**config.mk**
```make
export PLATFORM = ihp-sg13g2
export DESIGN_NAME = elevator_scan_controller_flat
export DESIGN_NICKNAME = d
export VERILOG_FILES = /design/src/rtl/elevator_scan_controller_if.sv /design/src/rtl/elevator_scan_controller.sv /design/src/flat_wrapper.sv
export SDC_FILE = /design/constraint.sdc
export NUM_CORES = 1
export LEC_CHECK = 0
export BUFFER_PORTS_ARGS = -buffer_cell sg13g2_buf_2
export CAP_MARGIN = 10
export CORE_MARGIN = 35
export CORE_UTILIZATION = 55
export DETAILED_ROUTE_END_ITERATION = 10
export GPL_TIMING_DRIVEN = 0
export HOLD_SLACK_MARGIN = 0.1
export PLACE_DENSITY = 0.76
export SLEW_MARGIN = 5
export SYNTH_ARGS = -nofsm -noshare
export SYNTH_HDL_FRONTEND = slang
export SYNTH_SLANG_ARGS = --single-unit
```
**constraint.sdc**
```tcl
create_clock -name clk -period 3.2 [get_ports clk]
set_clock_uncertainty 0.05 [all_clocks]
set_input_delay 0.48 -clock clk [delete_from_list [all_inputs] [get_ports clk]]
set_output_delay 0.48 -clock clk [all_outputs]
set_load 0.02 [all_outputs]
```
**src/rtl/elevator_scan_controller_if.sv**
```systemverilog
// Call-request and car-status bundle for elevator_scan_controller.
// The estop signal exists only when ELEV_ESTOP_EN is defined.
interface elevator_scan_controller_if #(
    parameter int NUM_FLOORS = 16,
    parameter int FLOOR_W    = 4
);
    logic                  req_valid;
    logic [FLOOR_W-1:0]    req_floor;
    logic [FLOOR_W-1:0]    current_floor;
    logic                  door_open;
    logic                  moving_up;
    logic                  moving_down;
    logic                  arrived;
    logic                  req_err;
    logic [NUM_FLOORS-1:0] pending;
`ifdef ELEV_ESTOP_EN
    logic                  estop;

    modport master (
        output req_valid, req_floor, estop,
        input  current_floor, door_open, moving_up,
        input  moving_down, arrived, req_err, pending
    );
    modport slave (
        input  req_valid, req_floor, estop,
        output current_floor, door_open, moving_up,
        output moving_down, arrived, req_err, pending
    );
`else
    modport master (
        output req_valid, req_floor,
        input  current_floor, door_open, moving_up,
        input  moving_down, arrived, req_err, pending
    );
    modport slave (
        input  req_valid, req_floor,
        output current_floor, door_open, moving_up,
        output moving_down, arrived, req_err, pending
    );
`endif
endinterface

```
**src/rtl/elevator_scan_controller.sv**
```systemverilog
// SCAN-order elevator car controller with timed travel and door dwell.
// Optional ELEV_ESTOP_EN adds an emergency-stop freeze input.
module elevator_scan_controller #(
    parameter int NUM_FLOORS    = 16,
    parameter int FLOOR_W       = 4,
    parameter int TRAVEL_CYCLES = 4,
    parameter int DOOR_CYCLES   = 8
) (
    input  logic clk,
    input  logic reset,
    elevator_scan_controller_if.slave bus
);
    localparam logic [1:0] S_IDLE  = 2'd0;
    localparam logic [1:0] S_MOVE  = 2'd1;
    localparam logic [1:0] S_DWELL = 2'd2;
    localparam logic DIR_UP = 1'b0;
    localparam logic DIR_DN = 1'b1;
    localparam int TW = $clog2(TRAVEL_CYCLES + 1);
    localparam int DW = $clog2(DOOR_CYCLES + 1);

    logic [1:0]            state_q, state_d;
    logic                  dir_q, dir_d;
    logic [FLOOR_W-1:0]    floor_q, floor_d;
    logic [NUM_FLOORS-1:0] pending_q, pending_d;
    logic [TW-1:0]         travel_q, travel_d;
    logic [DW-1:0]         dwell_q, dwell_d;
    logic                  arrived_q, arrived_d;
    logic                  req_err_q, req_err_d;

    logic                  req_ok, here_req;
    logic                  pend_here, pend_next;
    logic                  any_up, any_dn, at_limit;
    logic                  travel_end, dwell_end;
    logic                  clr_en;
    logic [FLOOR_W-1:0]    clr_floor, next_floor;
    logic [NUM_FLOORS-1:0] set_mask, clr_mask;

    always_comb begin
        req_ok     = bus.req_valid &&
                     (int'(bus.req_floor) < NUM_FLOORS);
        here_req   = bus.req_valid &&
                     (bus.req_floor == floor_q);
        next_floor = (dir_q == DIR_UP) ?
                     floor_q + FLOOR_W'(1) :
                     floor_q - FLOOR_W'(1);
        at_limit   = (dir_q == DIR_UP) ?
                     (int'(floor_q) == NUM_FLOORS - 1) :
                     (floor_q == '0);
        travel_end = (travel_q == TW'(TRAVEL_CYCLES - 1));
        dwell_end  = (dwell_q == DW'(DOOR_CYCLES - 1));

        pend_here = 1'b0;
        pend_next = 1'b0;
        any_up    = 1'b0;
        any_dn    = 1'b0;
        for (int i = 0; i < NUM_FLOORS; i++) begin
            if (i == int'(floor_q))    pend_here = pending_q[i];
            if (i == int'(next_floor)) pend_next = pending_q[i];
            if (i > int'(floor_q))     any_up |= pending_q[i];
            if (i < int'(floor_q))     any_dn |= pending_q[i];
        end

        state_d   = state_q;
        dir_d     = dir_q;
        floor_d   = floor_q;
        travel_d  = travel_q;
        dwell_d   = dwell_q;
        arrived_d = 1'b0;
        req_err_d = bus.req_valid && !req_ok;
        clr_en    = 1'b0;
        clr_floor = floor_q;

        unique case (state_q)
            S_IDLE: begin
                if (pend_here) begin
                    state_d   = S_DWELL;
                    dwell_d   = '0;
                    arrived_d = 1'b1;
                    clr_en    = 1'b1;
                end else if ((dir_q == DIR_UP) ? any_up : any_dn) begin
                    state_d  = S_MOVE;
                    travel_d = '0;
                end else if ((dir_q == DIR_UP) ? any_dn : any_up) begin
                    dir_d    = ~dir_q;
                    state_d  = S_MOVE;
                    travel_d = '0;
                end
            end
            S_MOVE: begin
                if (!travel_end) begin
                    travel_d = travel_q + TW'(1);
                end else begin
                    travel_d = '0;
                    // Defensive stop at the shaft ends; no wrap-around.
                    if (at_limit) begin
                        state_d = S_IDLE;
                    end else begin
                        floor_d = next_floor;
                        if (pend_next) begin
                            state_d   = S_DWELL;
                            dwell_d   = '0;
                            arrived_d = 1'b1;
                            clr_en    = 1'b1;
                            clr_floor = next_floor;
                        end
                    end
                end
            end
            S_DWELL: begin
                if (here_req) begin
                    dwell_d = '0;
                end else if (dwell_end) begin
                    state_d = S_IDLE;
                    dwell_d = '0;
                end else begin
                    dwell_d = dwell_q + DW'(1);
                end
            end
            default: state_d = S_IDLE;
        endcase

`ifdef ELEV_ESTOP_EN
        if (bus.estop) begin
            state_d   = state_q;
            dir_d     = dir_q;
            floor_d   = floor_q;
            travel_d  = travel_q;
            dwell_d   = dwell_q;
            arrived_d = 1'b0;
            clr_en    = 1'b0;
        end
`endif

        // Clear beats a same-edge set so no stale call survives arrival.
        set_mask = '0;
        clr_mask = '0;
        for (int i = 0; i < NUM_FLOORS; i++) begin
            if (req_ok && i == int'(bus.req_floor) &&
                !(state_q == S_DWELL && here_req))
                set_mask[i] = 1'b1;
            if (clr_en && i == int'(clr_floor))
                clr_mask[i] = 1'b1;
        end
        pending_d = (pending_q | set_mask) & ~clr_mask;
    end

    always_ff @(posedge clk) begin
        if (reset) begin
            state_q   <= S_IDLE;
            dir_q     <= DIR_UP;
            floor_q   <= '0;
            pending_q <= '0;
            travel_q  <= '0;
            dwell_q   <= '0;
            arrived_q <= 1'b0;
            req_err_q <= 1'b0;
        end else begin
            state_q   <= state_d;
            dir_q     <= dir_d;
            floor_q   <= floor_d;
            pending_q <= pending_d;
            travel_q  <= travel_d;
            dwell_q   <= dwell_d;
            arrived_q <= arrived_d;
            req_err_q <= req_err_d;
        end
    end

    assign bus.current_floor = floor_q;
    assign bus.pending       = pending_q;
    assign bus.arrived       = arrived_q;
    assign bus.req_err       = req_err_q;
`ifdef ELEV_ESTOP_EN
    assign bus.door_open   = (state_q != S_MOVE) && !bus.estop;
    assign bus.moving_up   = (state_q == S_MOVE) &&
                             (dir_q == DIR_UP) && !bus.estop;
    assign bus.moving_down = (state_q == S_MOVE) &&
                             (dir_q == DIR_DN) && !bus.estop;
`else
    assign bus.door_open   = (state_q != S_MOVE);
    assign bus.moving_up   = (state_q == S_MOVE) && (dir_q == DIR_UP);
    assign bus.moving_down = (state_q == S_MOVE) && (dir_q == DIR_DN);
`endif
endmodule

```
**src/flat_wrapper.sv**
```systemverilog
// flat-port wrapper written by rule: the top's interface ports become plain ports
module elevator_scan_controller_flat 
#(
    parameter int NUM_FLOORS    = 16,
    parameter int FLOOR_W       = 4,
    parameter int TRAVEL_CYCLES = 4,
    parameter int DOOR_CYCLES   = 8
)
  (clk, reset, bus_req_valid, bus_req_floor, bus_current_floor, bus_door_open, bus_moving_up, bus_moving_down, bus_arrived, bus_req_err, bus_pending);
  elevator_scan_controller_if #(.NUM_FLOORS(NUM_FLOORS), .FLOOR_W(FLOOR_W)) bus_i ();
  input  logic clk;
  input  logic reset;
  input wire logic [$bits(bus_i.req_valid)-1:0] bus_req_valid;
  input wire logic [$bits(bus_i.req_floor)-1:0] bus_req_floor;
  output wire logic [$bits(bus_i.current_floor)-1:0] bus_current_floor;
  output wire logic [$bits(bus_i.door_open)-1:0] bus_door_open;
  output wire logic [$bits(bus_i.moving_up)-1:0] bus_moving_up;
  output wire logic [$bits(bus_i.moving_down)-1:0] bus_moving_down;
  output wire logic [$bits(bus_i.arrived)-1:0] bus_arrived;
  output wire logic [$bits(bus_i.req_err)-1:0] bus_req_err;
  output wire logic [$bits(bus_i.pending)-1:0] bus_pending;
  assign bus_i.req_valid = bus_req_valid;
  assign bus_i.req_floor = bus_req_floor;
  assign bus_current_floor = bus_i.current_floor;
  assign bus_door_open = bus_i.door_open;
  assign bus_moving_up = bus_i.moving_up;
  assign bus_moving_down = bus_i.moving_down;
  assign bus_arrived = bus_i.arrived;
  assign bus_req_err = bus_i.req_err;
  assign bus_pending = bus_i.pending;
  elevator_scan_controller #(.NUM_FLOORS(NUM_FLOORS), .FLOOR_W(FLOOR_W), .TRAVEL_CYCLES(TRAVEL_CYCLES), .DOOR_CYCLES(DOOR_CYCLES)) u_core (.clk(clk), .reset(reset), .bus(bus_i));
endmodule
```
==> flow_metrics.tcl, run 1 <==
set metrics [dict create \
    status "complete, no violations" \
    synth_common_cells "a21oi_1, nor2_1, nand2_1" \
    clkTransAtPathRegs_ns 0.04 \
    layout_setup_ws_ns 0.748 \
    ff2ff_setup_slack_ns 0.75 \
    cts_hold_buf 0 \
    h-tree-depth 3 \
    core_area_um2 8530 \
    yosysMostFrequentCell "a21oi_1" \
    end_kind "flop" \
    critPathRequiredTime_ns 3.22 \
    cts_resized 0 \
    finalSetupTns_ns 0 \
    fmax_ghz 0.408 \
    layout-drive-gt1-share 0.105 \
    dpl.hpwl_um 10100 \
    grt_pass1_wl_um 19100 \
    detail-route-antenna-nets 0 \
    endpoint "u_core.bus.pending[12]" \
    final-hold-violation-count 0 \
    worstPathArrival_ns 2.48 \
    top_layer_used "Metal5" \
    fin_crit_ns 2.45 \
    rows 24 \
    setup_violations 0 \
    fin_crit_sh 0.766 \
    portBuffers 30 \
    rsz0062_at_grt "false" \
    ys_seq_area_frac 0.310 \
    rr_worst_depth 11 \
    synth_top_area_cell "dfrbpq_1" \
    timing.hold.ws_ns 0.231 \
    grt-ovfl-total 0 \
    hold_class "reg -> reg" \
    cts_root_buffer "buf_4" \
    crit_type "reg -> reg" \
    crit_top_cell "a22oi_1" \
    relSlewSlack 0.842 \
    crit_start "u_core.dir_q" \
    ios 32 \
    ys_seq_elements 31 \
    synthSimpleGateAreaFrac 0.315 \
    final_nets 474 \
    grt_pass1_vias 2893 \
    power_density_nw_per_um2 148 \
    slew_violations 0 \
    syn_inst 376 \
    synth_compound_area_frac 0.217 \
    die_h_um 164 \
    rr_startpoint "u_core.dir_q" \
    cts_tree "done" \
    synthXorXnorAreaFrac 0.0267 \
    synth_flop_cell "dfrbpq_1" \
    drc_errors 0 \
    drtIter0Drc 266 \
    postCtsSetupRepairBufs 0 \
    muxShareOfSynthArea 0.0616 \
    cp_slowest_cell "xnor2_1" \
    worstSetupStartpointType "flop" \
    yosys-top-cells-area "dfrbpq_1, a21oi_1, o21ai_1, nor2_1, nand2_1" \
    path_cells "buf_8 > buf_1 > xnor2_1 > mux2_1 > a22oi_1 > a21oi_1 > a22oi_1 > o21ai_1 > nand2b_1 > nor2_1 > a221oi_1" \
    wl_metal3_um 5360 \
    clk_path_buf_depth 2 \
    synth_comb_area_leader "simple AND/OR/NAND/NOR gates" \
    place_congestion 0.488 \
    start_util 0.573 \
    critical_path.max_stage_delay_ns 0.38 \
    ir_worst_vdd_mv 1.86 \
    clkLatencyLatePin_ns 0.22 \
    yosys.area.top_type_share 0.310 \
    syn_area_um2 4890 \
    dr_wl_metal4_um 1250 \
    syn_to_final_growth_pct 15.8 \
    ys.warnings.count 1 \
    dieWidth_um 164 \
    wirelength_um 12600 \
    grt_max_degree 9 \
    antenna_found_initial 0 \
    num_vias 3103 \
    tap-cell-count 0 \
    syn_area_per_cell_um2 13.0 \
    worstMarginPinSlew_ns 0.396 \
    cts-buffers-inserted 9 \
    first_pass_iters 5 \
    maxCapViolations 0 \
    dieArea_um2 27000 \
    antenna_cells 0 \
    leakage_uw 0.201 \
    post_drt_via_cell_ratio 6.66 \
    track_usage 0.0633 \
    wl_per_cell_um 26.9 \
    wl_metal2_um 5890 \
    drv_fanout 0 \
    fin_total_pwr_uw 838 \
    crit_path_max_fanout 8 \
    r2r_end "u_core.bus.pending[12]" \
    dp_slack_ns 0.785 \
    clkSinkCount 31 \
    yosysUniqueCellTypes 35 \
]
## how the worst min path moves through the flow
stage	start	to	depth (start not counted)	slack (ns)
final	u_core.travel_q[2]	u_core.travel_q[2]	2	0.23
after global routing	u_core.travel_q[2]	u_core.travel_q[2]	2	0.25
after CTS	u_core.dwell_q[3]	u_core.dwell_q[3]	2	0.23
after detailed placement	u_core.dwell_q[3]	u_core.dwell_q[3]	2	0.22
after global placement	u_core.dwell_q[3]	u_core.dwell_q[3]	2	0.22
after floorplan	u_core.dwell_q[3]	u_core.dwell_q[3]	2	0.20
## through the flow
step / utilization / instances / area [um2]
final: 0.663 / 466 / 5660
after global routing: 0.663 / 466 / 5660
after CTS: 0.663 / 466 / 5660
after detailed placement: 0.648 / 456 / 5530
after global placement: 0.631 / 436 / 5380
after floorplan: - / 406 / 5110
## final cells by class
cell class                      instances  area [um2]
Sequential cell                        31        1520
Multi-Input combinational cell        300        3030
Tie cell                               32         232
Clock inverter                          1        5.44
Inverter                               22         120
Clock buffer                            9         131
Timing Repair Buffer                   50         417
Fill cell                             477        2870
Buffer                                 21         207
## routing by layer
metal | track usage | vias up
Metal1 | - | 1506
Metal4 | 0.00117 | 11
Metal5 | 0 | -
Metal3 | 0.101 | 208
Metal2 | 0.157 | 1378
## cells in the final DEF, fill, tap and decap left out, types with 9 or more instances in the layout
cell and instances:
a21oi_1 46, tiehi 31, nor3_1 12, nand3_1 17
nor2b_1 18, a221oi_1 14, buf_1 35, buf_2 33
nand2b_1 9, dfrbpq_1 31, or2_1 14, buf_4 9
o21ai_1 32, inv_1 23, nand2_1 34, and2_1 10
nor2_1 37
## power by group
group          internal, uW  switching [uW]  total [uW]
Clock                   104            93.9         198
Sequential              537            8.29         545
Combinational          37.8            57.6        95.5
## critical path: cells and delay by family, from the launching register on
| family | cells | cell delay, ns |
|---|---|---|
| simple gates | 2 | 0.39 |
| xor+xnor | 1 | 0.38 |
| compound gates | 5 | 0.80 |
| buf+inv | 2 | 0.25 |
| mux | 1 | 0.24 |
| flops | 1 | 0.19 |
## registers in the layout (all words and copies together), names as in the netlist
register	cells
u_core.bus.current_floor	4
u_core.dir_q	1
u_core.bus.arrived	1
u_core.bus.pending	16
u_core.travel_q	3
u_core.state_q	2
u_core.dwell_q	4
## cells by family (layout without fill, tap and decap cells)
family,after synthesis,count (layout)
XOR/XNOR,9,9
other,2,32
AND/OR/NAND/NOR,175,175
flip-flops,31,31
multiplexers,11,11
AO/OA/AOI/OAI,105,105
buffers and inverters,43,103
Note: power is estimated with default switching activity, not from simulation.
==> run 2: changes to the inputs <==
--- a/config.mk
+++ b/config.mk
@@ -12,7 +12,7 @@
 export DETAILED_ROUTE_END_ITERATION = 10
 export GPL_TIMING_DRIVEN = 0
 export HOLD_SLACK_MARGIN = 0.1
-export PLACE_DENSITY = 0.76
+export PLACE_DENSITY = 0.79
 export SLEW_MARGIN = 5
 export SYNTH_ARGS = -nofsm -noshare
 export SYNTH_HDL_FRONTEND = slang
==> constraint.sdc (replaced) <==
create_clock -name clk -period 2.1 [get_ports clk]
set_clock_uncertainty 0.05 [all_clocks]
set_input_delay 0.315 -clock clk [delete_from_list [all_inputs] [get_ports clk]]
set_output_delay 0.315 -clock clk [all_outputs]
set_load 0.02 [all_outputs]
==> run 2 against run 1 <==
  * Clock power up 49%
  * Highest routed layer unchanged
  * Die area is the same
  * Critical path depth is 3 higher
==> flow_metrics.tcl, run 2 (synthesized netlist as in run 1, its figures left out) <==
set metrics [dict create \
    final_cell_mix "a21oi_1, buf_2, nand2_1, o21ai_1" \
    relSlewSlack 0.861 \
    layout-drive-gt1-share 0.168 \
    fin_crit_ns 1.99 \
    grt_pass1_wl_um 19000 \
    fin_util 0.688 \
    post_drt_via_cell_ratio 6.64 \
    syn_to_final_growth_pct 20.1 \
    end_kind "flop" \
    portBuffers 30 \
    tap-cell-count 0 \
    grt-ovfl-total 0 \
    critPathRequiredTime_ns 2.14 \
    wl_metal3_um 5500 \
    drc_errors 0 \
    dieArea_um2 27000 \
    detail-route-antenna-nets 0 \
    hold_class "reg -> reg" \
    first_pass_iters 4 \
    ios 32 \
    core_area_um2 8530 \
    top_layer_used "Metal5" \
    cts_root_buffer "buf_4" \
    clkSinkCount 31 \
    start_util 0.573 \
    clk_path_buf_depth 2 \
    final_common_cell "a21oi_1" \
    wl_metal2_um 5820 \
    worstPathArrival_ns 2.03 \
    cts_tree "done" \
    dp.cells 456 \
    drtIter0Drc 247 \
    h-tree-depth 3 \
    grt_pass1_vias 2990 \
    leakage_uw 0.193 \
    dr_wl_metal4_um 1280 \
    fin_crit_sh 0.945 \
    final_nets 484 \
    wirelength_um 12600 \
    wl_per_cell_um 26.5 \
    status "complete, no violations" \
    cts-buffers-inserted 9 \
    fin_cells 476 \
    finalSetupTns_ns 0 \
    track_usage 0.0623 \
    dpl.hpwl_um 10000 \
    clkTransAtPathRegs_ns 0.04 \
    worstMarginPinSlew_ns 0.349 \
    timing.hold.ws_ns 0.229 \
    die_h_um 164 \
    largest_reg_flops 16 \
    setup_violations 0 \
    clkLatencyLatePin_ns 0.22 \
    fmax_ghz 0.504 \
    dieWidth_um 164 \
    slew_violations 0 \
    rsz0062_at_grt "false" \
    power_density_nw_per_um2 218 \
    maxCapViolations 0 \
    ir_worst_vdd_mv 3.05 \
    cts_hold_buf 0 \
    antenna_found_initial 0 \
    rows 24 \
    fin_total_pwr_uw 1280 \
    worstSetupStartpointType "flop" \
    grt_max_degree 9 \
    crit_path_max_fanout 8 \
    crit_type "reg -> reg" \
    num_vias 3163 \
    antenna_cells 0 \
    drv_fanout 0 \
    place_congestion 0.505 \
    final-hold-violation-count 0 \
]
## run 2: cell types whose count changed in the layout (fill, tap and decap cells not counted), sizes merged
cell / change
buf: +10
## run 2: power by group
group	switching, uW	internal (uW)	total [uW]
Sequential	12.4	819	831
Combinational	91.8	62.3	154
Clock	138	158	296
Total	243	1040	1280
## run 2: final timing paths
path,start,end,slack (ns),depth (start not counted)
max,u_core.bus.current_floor[1],u_core.state_q[0],0.11,14
min,u_core.dwell_q[3],u_core.dwell_q[3],0.23,2
max reg2reg,u_core.bus.current_floor[1],u_core.state_q[0],0.11,14
min reg2reg,u_core.dwell_q[3],u_core.dwell_q[3],0.23,2
## run 2: repair_timing
| action | in CTS | in global routing |
|---|---|---|
| pin swaps | 3 | 8 |
| setup buffers | 8 | 2 |
| setup endpoints to repair | 23 | 25 |
| resized for setup | 6 | 23 |
| cloned | 0 | 0 |
## run 2: layout make-up
type,instances,area (um2)
multi-input combinational,300,3090
fill,449,2660
sequential,31,1520
timing repair buffer,60,566
tie,32,232
buffer,21,207
clock buffer,9,131
inverter,22,123
clock inverter,1,5.44
## run 2: worst max-delay path, stage by stage (launching register included)
cell	delay [ns]
dfrbpq_1	0.20
buf_8	0.09
buf_2	0.08
buf_1	0.14
buf_2	0.19
buf_1	0.12
buf_2	0.14
a21oi_1	0.05
or2_1	0.11
a221oi_1	0.22
a221oi_1	0.13
nand2b_1	0.08
and2_1	0.12
a21oi_1	0.05
nor2_1	0.07
## run 2: routing by layer
layer   global-route usage  vias up
Metal1                   -     1525
Metal2               0.154     1407
Metal3              0.0978      225
Metal4             0.00417        6
Metal5                   0        -
## run 2: stage by stage
step	setup slack, ns	area (um2)
3_3_place_gp	-0.0788	5380
4_1_cts	0.00320	5780
5_1_grt	0.00814	5870
6_report	0.115	5870
2_1_floorplan	0.231	5110
3_5_place_dp	-0.327	5530
==> run 3: changes to the inputs <==
--- a/config.mk
+++ b/config.mk
@@ -6,13 +6,15 @@
 export NUM_CORES = 1
 export LEC_CHECK = 0
 export BUFFER_PORTS_ARGS = -buffer_cell sg13g2_buf_2
-export CAP_MARGIN = 10
+export CAP_MARGIN = 20
 export CORE_MARGIN = 35
 export CORE_UTILIZATION = 55
 export DETAILED_ROUTE_END_ITERATION = 10
 export GPL_TIMING_DRIVEN = 0
 export HOLD_SLACK_MARGIN = 0.1
+export MAX_ROUTING_LAYER = Metal4
 export PLACE_DENSITY = 0.79
+export SKIP_LAST_GASP = 1
 export SLEW_MARGIN = 5
 export SYNTH_ARGS = -nofsm -noshare
 export SYNTH_HDL_FRONTEND = slang
==> run 3 against run 2 <==
  * Worst setup slack better by 0.0039 ns
  * Clock power hardly changed
  * Wire length is 0.33% higher
  * Total power barely moved
  * Critical path type unchanged
  * Largest power group unchanged
  * Register-to-register slack hardly changed
==> flow_metrics.tcl, run 3 (synthesized netlist as in run 1, its figures left out) <==
set metrics [dict create \
    worstMarginPinSlew_ns 0.335 \
    layout-drive-gt1-share 0.168 \
    largest_reg_flops 16 \
    dpl.hpwl_um 10000 \
    fillers 449 \
    p_int_uw 1040 \
    portBuffers 30 \
    first_pass_iters 4 \
    drv_fanout 0 \
    wl_per_cell_um 26.6 \
    fin_total_pwr_uw 1280 \
    antenna_cells 0 \
    post_drt_via_cell_ratio 6.57 \
    fin_crit_ns 1.98 \
    start_util 0.573 \
    grt_pass1_vias 3013 \
    hold_class "reg -> reg" \
    critical_path.max_stage_delay_ns 0.22 \
    tap-cell-count 0 \
    grt_max_degree 9 \
    place_congestion 0.624 \
    num_vias 3128 \
    ios 32 \
    slew_violations 0 \
    wirelength_um 12700 \
    p_sw_uw 242 \
    crit_top_cell "buf_2" \
    critPathRequiredTime_ns 2.15 \
    timing.hold.ws_ns 0.229 \
    layout_setup_ws_ns 0.119 \
    core_area_um2 8530 \
    track_usage 0.0862 \
    fin_crit_sh 0.943 \
    path_buf_inv 6 \
    crit_path_max_fanout 8 \
    maxCapViolations 0 \
    rows 24 \
    pwr-share-clk 0.231 \
    path_cells "buf_8 > buf_2 > buf_1 > buf_2 > buf_1 > buf_2 > a21oi_1 > or2_1 > a221oi_1 > a221oi_1 > nand2b_1 > and2_1 > a21oi_1 > nor2_1" \
    crit_type "reg -> reg" \
    die_h_um 164 \
    fmax_ghz 0.505 \
    drc_errors 0 \
    grt_pass1_wl_um 19000 \
    syn_to_final_growth_pct 20.1 \
    final_cell_mix "a21oi_1, buf_2, nand2_1, o21ai_1" \
    dp_slack_ns -0.327 \
    clkTransAtPathRegs_ns 0.04 \
    ir_worst_vdd_mv 3.05 \
    comb_power_share 0.120 \
    fin_util 0.688 \
    cts_root_buffer "buf_4" \
    cts_tree "done" \
    grt-ovfl-total 0 \
    cp_slowest_cell "a221oi_1" \
    clk_path_buf_depth 2 \
    leakage_uw 0.193 \
    worstSetupStartpointType "flop" \
    clkLatencyLatePin_ns 0.22 \
    crit_family "buffers and inverters" \
    final_nets 484 \
    antenna_found_initial 0 \
    drtIter0Drc 267 \
    clkSinkCount 31 \
    dieArea_um2 27000 \
    p_sw_frac 0.189 \
    setup_violations 0 \
    rsz0062_at_grt "false" \
    power.share.sequential 0.649 \
    h-tree-depth 3 \
    status "complete, no violations" \
    relSlewSlack 0.867 \
    dieWidth_um 164 \
    final_common_cell "a21oi_1" \
    power_density_nw_per_um2 218 \
    final-hold-violation-count 0 \
    cts-buffers-inserted 9 \
    detail-route-antenna-nets 0 \
    end_kind "flop" \
    worstPathArrival_ns 2.03 \
]
run 3: cell counts in the layout (fill, tap and decap cells not counted):
Identical to the previous run, type by type.
run 3: through the flow:
step	TNS [ns]	area, um2	instances
4_1_cts	0	5780	474
3_3_place_gp	-0.652	5380	436
6_report	0	5870	476
3_5_place_dp	-4.98	5530	456
5_1_grt	0	5870	476
2_1_floorplan	0	5110	406
run 3: path summary, 6_finish.rpt:
| kind | from | endpoint | slack, ns | cells after the start |
|---|---|---|---|---|
| max | u_core.bus.current_floor[1] | u_core.state_q[0] | 0.12 | 14 |
| min | u_core.dwell_q[3] | u_core.dwell_q[3] | 0.23 | 2 |
| max reg2reg | u_core.bus.current_floor[1] | u_core.state_q[0] | 0.12 | 14 |
| min reg2reg | u_core.dwell_q[3] | u_core.dwell_q[3] | 0.23 | 2 |
run 3: repair_timing:
item / 4_1_cts / 5_1_grt
gates resized for setup: 6 / 23
pin swaps: 3 / 8
setup buffers: 8 / 2
hold buffers: 0 / 0
endpoints found under the setup margin: 23 / 25
run 3: cell type report:
class	count	area (um2)	share of cell area
plain buffers	21	207	0.0352
clock buffers	9	131	0.0222
clock inverters	1	5.44	0.000927
inverters	22	123	0.0210
multi-input cells	300	3090	0.526
flip-flops and latches	31	1520	0.259
tie cells	32	232	0.0395
repair buffers	60	566	0.0964
run 3: tightest hold or removal path, stage by stage (launching register included):
cell	delay, ns
dfrbpq_1	0.18
inv_1	0.03
nor3_1	0.04
run 3: layer usage:
metal / vias up / GRT usage / wire (um)
Metal1: 1522 / - / -
Metal2: 1416 / 0.154 / 6090
Metal3: 190 / 0.0977 / 5520
Metal4: 0 / 0.00417 / 1040
Metal5: - / - / 0
run 3: power by group through the flow:
stage	combinational [uW]	sequential [uW]	clock, uW
CTS	150	830	302
global placement	138	839	0
floorplan	95.0	840	0
detailed placement	145	839	0
global route	167	831	329
finish	154	831	296
